<file path="config.mk">
export PLATFORM = asap7
export DESIGN_NAME = mem_arbiter
export DESIGN_NICKNAME = d
export VERILOG_FILES = /design/src/rtl/mem_arbiter.sv
export SDC_FILE = /design/constraint.sdc
export NUM_CORES = 1
export LEC_CHECK = 0
export BUFFER_PORTS_ARGS = -buffer_cell BUFx2_ASAP7_75t_R
export CAP_MARGIN = 20
export CORE_UTILIZATION = 49
export CORNER = WC
export DETAILED_ROUTE_END_ITERATION = 10
export PLACE_DENSITY = 0.86
export SLEW_MARGIN = 20
export SYNTH_ARGS = -nofsm -noshare
export SYNTH_HDL_FRONTEND = slang
export SYNTH_SLANG_ARGS = --single-unit
</file>
<file path="constraint.sdc">
# times in ps, capacitances in fF
create_clock -name clk -period 460 [get_ports clk]
set_clock_uncertainty 5 [all_clocks]
set_input_delay 115 -clock clk [delete_from_list [all_inputs] [get_ports clk]]
set_output_delay 115 -clock clk [all_outputs]
set_load 1 [all_outputs]
</file>
<file path="src/rtl/mem_arbiter.sv">
// Shared main-memory arbiter: grants one of store / D-fill / I-fill per idle cycle
// and sequences each fill as a burst of pipelined word reads into the chosen cache.
module mem_arbiter #(
  parameter int BLOCK_WORDS = 8,
  parameter int MEM_LATENCY = 4,
  parameter int WORD_BITS   = 3
) (
  input  logic                 clk,
  input  logic                 rst,
  input  logic                 i_miss,
  input  logic [15:0]          i_miss_addr,
  output logic                 i_fill_we,
  output logic [WORD_BITS-1:0] i_fill_word,
  output logic [15:0]          i_fill_data,
  output logic                 i_fill_done,
  input  logic                 d_miss,
  input  logic [15:0]          d_miss_addr,
  output logic                 d_fill_we,
  output logic [WORD_BITS-1:0] d_fill_word,
  output logic [15:0]          d_fill_data,
  output logic                 d_fill_done,
  input  logic                 d_wr_req,
  input  logic [15:0]          d_wr_addr,
  input  logic [15:0]          d_wr_data,
  output logic                 d_wr_ack,
  output logic                 mem_en,
  output logic                 mem_wr,
  output logic [15:0]          mem_addr,
  output logic [15:0]          mem_data_out,
  input  logic [15:0]          mem_data_in,
  input  logic                 mem_data_valid,
  output logic                 busy
);

  localparam int BaseBits = 15 - WORD_BITS;
  localparam logic [WORD_BITS-1:0] LastWord = WORD_BITS'(BLOCK_WORDS - 1);

  typedef enum logic [1:0] {IDLE, WRITE, D_FILL, I_FILL} state_t;

  state_t               state_q;
  logic [WORD_BITS-1:0] icnt_q;
  logic [WORD_BITS-1:0] rcnt_q;
  logic [BaseBits-1:0]  base_q;
  logic                 memEn_q;
  logic                 memWr_q;
  logic [15:0]          memAddr_q;
  logic [15:0]          memData_q;
  logic                 wrAck_q;

  logic inFill;
  logic fillBeat;
  logic lastBeat;
  logic unusedBits;

  // Fill timing follows mem_data_valid, so the latency value and the in-block
  // address bits of the miss addresses never reach any logic.
  assign unusedBits = ^{i_miss_addr[WORD_BITS:0], d_miss_addr[WORD_BITS:0], MEM_LATENCY > 0};

  assign inFill   = (state_q == D_FILL) || (state_q == I_FILL);
  assign fillBeat = inFill && mem_data_valid;
  assign lastBeat = fillBeat && (rcnt_q == LastWord);

  // Memory-side outputs are registered: each edge prepares the next cycle's access.
  always_ff @(posedge clk) begin
    if (rst) begin
      state_q   <= IDLE;
      icnt_q    <= '0;
      rcnt_q    <= '0;
      base_q    <= '0;
      memEn_q   <= 1'b0;
      memWr_q   <= 1'b0;
      memAddr_q <= '0;
      memData_q <= '0;
      wrAck_q   <= 1'b0;
    end else begin
      case (state_q)
        IDLE: begin
          if (d_wr_req) begin
            state_q   <= WRITE;
            memEn_q   <= 1'b1;
            memWr_q   <= 1'b1;
            memAddr_q <= d_wr_addr;
            memData_q <= d_wr_data;
            wrAck_q   <= 1'b1;
          end else if (d_miss) begin
            state_q   <= D_FILL;
            base_q    <= d_miss_addr[15:WORD_BITS+1];
            memEn_q   <= 1'b1;
            memAddr_q <= {d_miss_addr[15:WORD_BITS+1], (WORD_BITS+1)'(0)};
          end else if (i_miss) begin
            state_q   <= I_FILL;
            base_q    <= i_miss_addr[15:WORD_BITS+1];
            memEn_q   <= 1'b1;
            memAddr_q <= {i_miss_addr[15:WORD_BITS+1], (WORD_BITS+1)'(0)};
          end
        end
        WRITE: begin
          state_q   <= IDLE;
          memEn_q   <= 1'b0;
          memWr_q   <= 1'b0;
          memAddr_q <= '0;
          memData_q <= '0;
          wrAck_q   <= 1'b0;
        end
        D_FILL, I_FILL: begin
          if (memEn_q) begin
            if (icnt_q == LastWord) begin
              memEn_q   <= 1'b0;
              memAddr_q <= '0;
            end else begin
              icnt_q    <= icnt_q + 1'b1;
              memAddr_q <= {base_q, icnt_q + 1'b1, 1'b0};
            end
          end
          if (fillBeat) begin
            rcnt_q <= rcnt_q + 1'b1;
          end
          // The final returned word ends the fill and overrides the updates above.
          if (lastBeat) begin
            state_q   <= IDLE;
            icnt_q    <= '0;
            rcnt_q    <= '0;
            memEn_q   <= 1'b0;
            memAddr_q <= '0;
          end
        end
        default: state_q <= IDLE;
      endcase
    end
  end

  assign mem_en       = memEn_q;
  assign mem_wr       = memWr_q;
  assign mem_addr     = memAddr_q;
  assign mem_data_out = memData_q;
  assign d_wr_ack     = wrAck_q;
  assign busy         = (state_q != IDLE);

  // Returning words steer straight through to the cache that owns the fill.
  assign i_fill_we   = fillBeat && (state_q == I_FILL);
  assign i_fill_word = i_fill_we ? rcnt_q : '0;
  assign i_fill_data = i_fill_we ? mem_data_in : '0;
  assign i_fill_done = i_fill_we && (rcnt_q == LastWord);

  assign d_fill_we   = fillBeat && (state_q == D_FILL);
  assign d_fill_word = d_fill_we ? rcnt_q : '0;
  assign d_fill_data = d_fill_we ? mem_data_in : '0;
  assign d_fill_done = d_fill_we && (rcnt_q == LastWord);

endmodule

</file>
==> results of run 1 <==
==> logic make-up after synthesis <==
| logic type | after synthesis | synth area share |
|---|---|---|
| AND/OR/NAND/NOR | 125 | 0.240 |
| buffers and inverters | 109 | 0.156 |
| XOR/XNOR | 2 | 0.00688 |
| flip-flops | 54 | 0.338 |
| AO/OA/AOI/OAI | 102 | 0.259 |
==> final cells by class <==
type / count / area (um2) / area share
Multi-Input combinational cell: 229 / 24.6 / 0.403
Inverter: 57 / 2.54 / 0.0415
Timing Repair Buffer: 185 / 15.4 / 0.252
Tap cell: 70 / 2.04 / 0.0334
Clock buffer: 8 / 0.758 / 0.0124
Sequential cell: 54 / 15.7 / 0.258
==> state kept, by name, summed over array words and instances (netlist names) <==
signal        cells
mem_en            1
mem_data_out     16
icnt_q            3
mem_addr         16
d_wr_ack          1
base_q           12
state_q           2
rcnt_q            3
==> path summary, 6_finish.rpt <==
path	depth (start not counted)	start	end	slack, ps
hold reg to reg	1	icnt_q[2]	icnt_q[2]	78
setup reg to reg	7	state_q[0]	mem_addr[7]	13
hold / removal	3	d_wr_addr[0]	mem_addr[0]	47
setup / recovery	6	state_q[0]	i_fill_word[1]	-31
==> synth_stat cells <==
master    number
OR3x1          4
XNOR2x2        2
OA211x2       27
BUFx6f        11
INVx2          1
AOI21x1        3
OAI22x1        1
AND3x1         5
BUFx5          1
OA21x2        18
NAND2x1       33
AND2x2        52
AOI211x1       1
AO221x1        1
DFFHQNx1      54
AOI221x1       2
NOR3x1         1
NAND2x2        2
AO32x1         1
OR4x1          5
BUFx2         31
AND4x1         1
AO211x2        2
AO22x1         2
OAI21x1        5
AO222x2       12
INVx1         56
BUFx3          9
AO21x1        27
NOR2x1        22
==> power breakdown <==
group | switching, W | internal [W]
Combinational | 0.0000396 | 0.0000467
Clock | 0.0000326 | 0.0000207
Sequential | 0.00000517 | 0.000123
==> what timing repair did <==
item                                    CTS  global route
hold buffers                              0             0
pin swaps                                 8             7
endpoints found under the setup margin   42            43
cloned                                    4             0
endpoints found under the hold margin     0             0
gates resized for setup                  58            10
setup buffers                             7             6
==> worst min-delay path, cell delays in order <==
cell and delay, ps:
BUFx2 24, NAND2x1 18, AOI21x1 14
==> through the flow <==
step	TNS [ps]	hold slack [ps]	power (W)
after floorplan	0	76.2	0.000200
after global placement	0	78.2	0.000213
after detailed placement	0	80.0	0.000215
after CTS	-996	46.1	0.000268
after global routing	-1529	41.2	0.000278
final	-1054	46.8	0.000269
==> routing by layer <==
metal  share of wire  vias to the layer above  track usage
M1                 -                     1547            -
M2              0.35                     1977        0.192
M3              0.47                      254        0.194
M4              0.11                       93       0.0436
M5             0.066                        0       0.0342
M6                 0                        0            0
M7                 0                        -            0
==> flow_summary.yaml, run 1 <==
outcome:
  status: "finished with violations"
  violations: "setup timing"
setup_path:
  crit_fanout: 5
  criticalPathCategory: "reg2out"
  required_ps: 340
  slowest_stage: "DFFHQNx1"
  worst-path-buf-inv: 4
  cpMostUsedCell: "BUFx6f"
  cp-start-kind: "flip-flop"
  cp_top_family: "buffers and inverters"
  cp_slowest_stage_delay_ps: 103
  crit_chain: "BUFx3, INVx3, AND3x4, BUFx6f, AND2x4, BUFx6f"
  end_kind: "output pin"
  cp.arrival_ps: 371
layout:
  fillers: 469
  final_cell_mix: "154 x BUFx2, 55 x INVx1, 54 x DFFHQNx1, 38 x AND2x2, 33 x NAND2x1"
  stdcell_count: 603
  area_growth_pct: 31.0
  drive_gt1_frac: 0.587
  n_antenna_cell: 0
  final_area_um2: 61.1
  layout.nets: 618
  final_common_cell: "BUFx2"
  utilization: 0.665
synthesis:
  syn_avg_cell_area_um2: 0.119
  yosysSeqAreaShare: 0.338
  synth_area_leaders: "DFFHQNx1 34%, AND2x2 9.8%, OA211x2 6.7%"
  post-synth-top-area-cell: "DFFHQNx1"
  synth_cells: 392
  synthesis.nets: 478
  synth_top_area_share: 0.338
  ys_ff_latch: 54
  yosys_warnings: 1
  netlist_area_um2: 46.7
  synth_cell_types: 30
place:
  placed_area_um2: 56.4
  io_buffer_count: 155
  dp.cells: 578
  dp_hpwl_um: 814
  post-place-ws_ps: 31.6
  place_congestion: 0.546
floorplanning:
  boundaryPins: 164
  placeableCoreArea_um2: 91.9
  rows: 35
  die_y_um: 11.8
  die-area_um2: 138
  die_w_um: 11.8
  initial_core_util: 0.508
timing:
  fin_crit_sh: 1.07
  min_period_ps: 491
  fmaxAchievable_ghz: 2.04
  report.final.slew_viol_count: 0
  final_hold_viol_count: 0
  tightest_slew_ps: 170
  finalSetupViolCount: 41
  layout_setup_ws_ps: -30.7
  rsz0062_at_grt: "yes"
  slew_headroom: 0.468
grt:
  grt_overflow: 0
  grt_pass1_vias: 3799
  grt_max_degree: 27
  track_usage: 0.0949
  grt_first_pass_wirelength_um: 1720
clocking:
  clk_pin_slew_ps: 71
  clk-insertion-delay-late_ps: 86
  clock-root-buffer: "BUFx2"
  cts_buffers: 5
  cts.path.max_buffers: 2
  cts_tree: "built"
  cts.sinks: 54
  htree_levels: 2
detailed_routing:
  drcViolationCount: 0
  via_count: 3871
  wirelength_um: 1100
  wl_per_cell_um: 1.82
  vias_per_cell: 6.42
  wl_m4_um: 125
  ant_nets: 0
  drt_iter0_drc: 40
  dr_wl_m3_um: 519
  dr.pass1.iters: 2
  drt-m2-wl_um: 379
run:
  drv_cap: 0
worst_hold_path:
  min_path_type: "in2reg"
pwr:
  p_leak_nw: 938
  ir_drop_v: 0.00154
  powerDensity_mw_per_mm2: 4400
Power figures use the tool's default switching activity.
==> run 2: changes to the inputs <==
--- a/config.mk
+++ b/config.mk
@@ -9,6 +9,7 @@
 export CAP_MARGIN = 20
 export CORE_UTILIZATION = 49
 export CORNER = WC
+export CTS_BUF_LIST = BUFx16f_ASAP7_75t_R
 export DETAILED_ROUTE_END_ITERATION = 10
 export PLACE_DENSITY = 0.86
 export SLEW_MARGIN = 20
==> run 2 against run 1 <==
Net effect:
- the flow now finishes without violations
- wire length down 7.0%
- sequential cell count unchanged
- die area unchanged
- total power up 15%
- critical endpoint is now i_fill_data[7]
- largest power group unchanged
- highest routed layer unchanged
==> flow_summary.yaml, run 2 (same netlist as run 1, synthesis figures left out) <==
outcome:
  status: "complete, no violations"
setup_path:
  cp.arrival_ps: 328
  end_kind: "output pin"
  crit_chain: "INVx1, AND3x1, BUFx5, AND2x2, BUFx2"
  cp-start-kind: "flip-flop"
  slowest_stage: "DFFHQNx1"
  criticalPathCategory: "reg2out"
  crit_fanout: 20
  required_ps: 340
  cp_slowest_stage_delay_ps: 84
clocking:
  clk-insertion-delay-late_ps: 56
  ctsHoldBuffers: 0
  cts_buffers: 5
  clk_pin_slew_ps: 17
  cts.path.max_buffers: 2
  clock-root-buffer: "BUFx16f"
  htree_levels: 2
  cts_tree: "built"
  cts.sinks: 54
pwr:
  clockPowerShare: 0.317
  power_switching_share: 0.262
  power.internal_w: 0.000228
  powerDensity_mw_per_mm2: 5320
  comb_power_share: 0.262
  pwr-share-seq: 0.420
  p_leak_nw: 808
  ir_drop_v: 0.00256
  p_sw_w: 0.0000814
worst_hold_path:
  min_path_type: "reg2reg"
grt:
  grt_max_degree: 27
  track_usage: 0.0890
  grt_first_pass_wirelength_um: 1630
  grt_overflow: 0
  grt_pass1_vias: 3706
floorplanning:
  die-area_um2: 138
  rows: 35
  die_y_um: 11.8
  boundaryPins: 164
  placeableCoreArea_um2: 91.9
  initial_core_util: 0.508
  die_w_um: 11.8
detailed_routing:
  drt_iter0_drc: 47
  wirelength_um: 1020
  drcViolationCount: 0
  dr.pass1.iters: 4
  wl_per_cell_um: 1.73
  vias_per_cell: 6.36
  via_count: 3738
  ant_nets: 0
timing:
  final.setup.tns_ps: 0
  final_hold_viol_count: 0
  report.final.slew_viol_count: 0
  fmaxAchievable_ghz: 2.23
  min_period_ps: 448
  tightest_slew_ps: 171
  layout_setup_ws_ps: 11.6
  fin_crit_sh: 0.975
  slew_headroom: 0.464
  rsz0062_at_grt: "no"
  finalSetupViolCount: 0
layout:
  layout.nets: 603
  stdcell_count: 588
  fillers: 501
  drive_gt1_frac: 0.566
  final_cell_mix: "164 x BUFx2, 57 x INVx1, 54 x DFFHQNx1, 52 x AND2x2, 33 x NAND2x1"
  final_common_cell: "BUFx2"
  n_antenna_cell: 0
  area_growth_pct: 25.1
  final_area_um2: 58.3
place:
  io_buffer_count: 155
  place_congestion: 0.546
  placed_area_um2: 56.4
  post-place-ws_ps: 31.6
  dp_hpwl_um: 814
  dp.cells: 578
run:
  drv_cap: 0
[run 2: changes by cell type in the layout (fill, tap and decap cells not counted), sizes merged]
cell	change
BUF	-18
INV	+3
[run 2: stage by stage]
step / util / hold WS [ps] / total power, W
2_1_floorplan: - / 76.2 / 0.000200
3_3_place_gp: 0.614 / 78.2 / 0.000213
3_5_place_dp: 0.614 / 80.0 / 0.000215
4_1_cts: 0.635 / 80.3 / 0.000312
5_1_grt: 0.635 / 84.0 / 0.000319
6_report: 0.635 / 79.7 / 0.000310
[run 2: routing by layer]
layer	vias up	wire, um	GRT usage
M3	243	476	0.180
M5	0	71	0.0351
M6	0	0	0
M2	1886	347	0.176
M1	1517	-	-
M4	92	124	0.0453
M7	-	0	0
[run 2: worst paths after layout]
kind                    from              to  slack [ps]  cells past startpoint
setup / recovery  state_q[0]  i_fill_data[7]          12                      5
setup reg to reg  state_q[0]    mem_addr[10]          36                      6
hold / removal     icnt_q[2]       icnt_q[2]          80                      1
hold reg to reg    icnt_q[2]       icnt_q[2]          80                      1
[run 2: cell type report]
| class | instances | area [um2] | area share |
|---|---|---|---|
| Clock inverter | 3 | 0.160 | 0.00275 |
| Inverter | 57 | 2.51 | 0.0430 |
| Timing Repair Buffer | 170 | 12.7 | 0.217 |
| Multi-Input combinational cell | 229 | 23.6 | 0.405 |
| Clock buffer | 5 | 1.60 | 0.0275 |
| Tap cell | 70 | 2.04 | 0.0350 |
| Sequential cell | 54 | 15.7 | 0.270 |
[run 2: worst max-delay path: cells and delay by family (launching register included)]
family                 cells  cell delay, ps
flip-flops                 1              84
AND/OR/NAND/NOR            2              79
buffers and inverters      3             107
[run 2: power groups by stage]
stage / Combinational [W] / Sequential (W) / Clock, W
after floorplan: 0.0000672 / 0.000133 / 0
after global placement: 0.0000799 / 0.000134 / 0
after global routing: 0.0000861 / 0.000131 / 0.000103
after detailed placement: 0.0000808 / 0.000134 / 0
after CTS: 0.0000820 / 0.000130 / 0.0000995
final: 0.0000814 / 0.000130 / 0.0000984
[run 2: timing repair]
item	4_1_cts	5_1_grt
setup buffers	2	0
gates resized for setup	0	0
endpoints found under the setup margin	42	0
==> run 3: changes to the inputs <==
--- a/config.mk
+++ b/config.mk
@@ -5,12 +5,15 @@
 export SDC_FILE = /design/constraint.sdc
 export NUM_CORES = 1
 export LEC_CHECK = 0
+export ABC_CLOCK_PERIOD_IN_PS = 460
 export BUFFER_PORTS_ARGS = -buffer_cell BUFx2_ASAP7_75t_R
 export CAP_MARGIN = 20
+export CORE_ASPECT_RATIO = 1.4
 export CORE_UTILIZATION = 49
 export CORNER = WC
 export CTS_BUF_LIST = BUFx16f_ASAP7_75t_R
 export DETAILED_ROUTE_END_ITERATION = 10
+export GPL_ROUTABILITY_DRIVEN = 1
 export PLACE_DENSITY = 0.86
 export SLEW_MARGIN = 20
 export SYNTH_ARGS = -nofsm -noshare
==> run 3 against run 2 <==
Net effect:
- first-iteration DRC count up 66%
- critical path depth unchanged
- setup slack worse by 1.8 ps
- utilization up 0.12 points
- sequential share of layout area down 0.41 points
- via count down 1.0%
==> flow_summary.yaml, run 3 (same netlist as run 1, synthesis figures left out) <==
outcome:
  status: "complete, no violations"
layout:
  stdcell_count: 605
  drive_gt1_frac: 0.570
  n_antenna_cell: 0
  layout.nets: 606
  fillers: 520
  final_cell_mix: "168 x BUFx2, 56 x INVx1, 54 x DFFHQNx1, 52 x AND2x2, 33 x NAND2x1"
  area_growth_pct: 27.0
  final_common_cell: "BUFx2"
setup_path:
  criticalPathCategory: "reg2out"
  cp-start-kind: "flip-flop"
  required_ps: 340
  cp.arrival_ps: 330
  crit_fanout: 20
  end_kind: "output pin"
clocking:
  cts_tree: "built"
  clk_pin_slew_ps: 19
  htree_levels: 2
  clock-root-buffer: "BUFx16f"
  clk-insertion-delay-late_ps: 57
  cts_buffers: 5
  ctsHoldBuffers: 0
  cts.sinks: 54
  cts.path.max_buffers: 2
timing:
  tightest_slew_ps: 146
  rsz0062_at_grt: "yes"
  slew_headroom: 0.544
  finalSetupViolCount: 0
  fmaxAchievable_ghz: 2.22
  final.setup.tns_ps: 0
  final_hold_viol_count: 0
  layout_setup_ws_ps: 9.78
  fin_crit_sh: 0.979
  report.final.slew_viol_count: 0
  min_period_ps: 450
run:
  drv_cap: 0
detailed_routing:
  wl_m4_um: 113
  ant_nets: 0
  drt-m2-wl_um: 294
  via_count: 3699
  dr.pass1.iters: 4
  drt_iter0_drc: 78
  wirelength_um: 1030
  dr_wl_m3_um: 531
  vias_per_cell: 6.11
  wl_per_cell_um: 1.70
  drcViolationCount: 0
grt:
  grt_overflow: 0
  track_usage: 0.0899
  grt_pass1_vias: 3743
  grt_max_degree: 26
  grt_first_pass_wirelength_um: 1610
pwr:
  power.internal_w: 0.000229
  p_leak_nw: 813
  report.power.total_w: 0.000314
  pwr-share-seq: 0.414
  power_switching_share: 0.268
  powerDensity_mw_per_mm2: 5310
  ir_drop_v: 0.00256
  p_sw_w: 0.0000843
  clockPowerShare: 0.325
  comb_power_share: 0.261
place:
  dp_hpwl_um: 833
  place_congestion: 0.520
  io_buffer_count: 155
  post-place-ws_ps: 24.8
  dp.cells: 594
floorplanning:
  die-area_um2: 139
  die_w_um: 10.2
  boundaryPins: 164
  rows: 42
  initial_core_util: 0.501
  placeableCoreArea_um2: 93.1
  die_y_um: 13.5
worst_hold_path:
  min_path_type: "reg2reg"
-- run 3: changes by cell type in the layout (fill, tap and decap cells not counted) --
cell / change
BUFx5: -2
INVx1: -1
CKINVDCx5p33: +1
BUFx6f: +1
BUFx2: +4
-- run 3: final timing paths --
path,startpoint,end,slack [ps],cells after the start
hold / removal,icnt_q[2],icnt_q[2],81,1
setup / recovery,state_q[1],i_fill_data[1],10,5
setup reg to reg,state_q[0],mem_addr[9],24,6
hold reg to reg,icnt_q[2],icnt_q[2],81,1
-- run 3: metal layers --
| layer | track usage | vias up | part of all wire |
|---|---|---|---|
| M2 | 0.154 | 1831 | 0.29 |
| M3 | 0.198 | 241 | 0.52 |
| M5 | 0.0471 | 0 | 0.084 |
| M1 | - | 1523 | - |
| M4 | 0.0367 | 104 | 0.11 |
| M7 | 0 | - | 0 |
| M6 | 0 | 0 | 0 |
-- run 3: through the flow --
step | hold slack (ps) | util | instance area [um2]
after floorplan | 76.2 | - | 46.7
after global placement | 78.3 | 0.611 | 56.9
after detailed placement | 80.4 | 0.611 | 56.9
after CTS | 80.9 | 0.636 | 59.2
after global routing | 83.1 | 0.636 | 59.2
final | 80.7 | 0.636 | 59.2
-- run 3: power groups by stage --
stage	logic (W)	registers, W	clock network [W]
after floorplan	0.0000672	0.000133	0
after global placement	0.0000799	0.000134	0
after detailed placement	0.0000809	0.000134	0
after CTS	0.0000824	0.000130	0.000103
after global routing	0.0000863	0.000131	0.000106
final	0.0000819	0.000130	0.000102
-- run 3: cell type report --
| class | instances | area (um2) | share of cell area |
|---|---|---|---|
| multi-input cells | 229 | 23.6 | 0.399 |
| clock inverters | 3 | 0.437 | 0.00738 |
| clock buffers | 5 | 1.60 | 0.0271 |
| inverters | 57 | 2.51 | 0.0423 |
| well taps | 84 | 2.45 | 0.0413 |
| repair buffers | 173 | 12.9 | 0.217 |
| flip-flops and latches | 54 | 15.7 | 0.266 |
-- run 3: repair_timing --
action                                  CTS  global route
pin swaps                                 0             1
endpoints found under the setup margin   41            38
gates resized for setup                   1             3
setup buffers                             3             0
-- run 3: worst max-delay path: stages (launching register included) --
cell and delay (ps):
DFFHQNx1 96, INVx2 27, AND3x1 45, BUFx6f 39
AND2x2 36, BUFx2 27
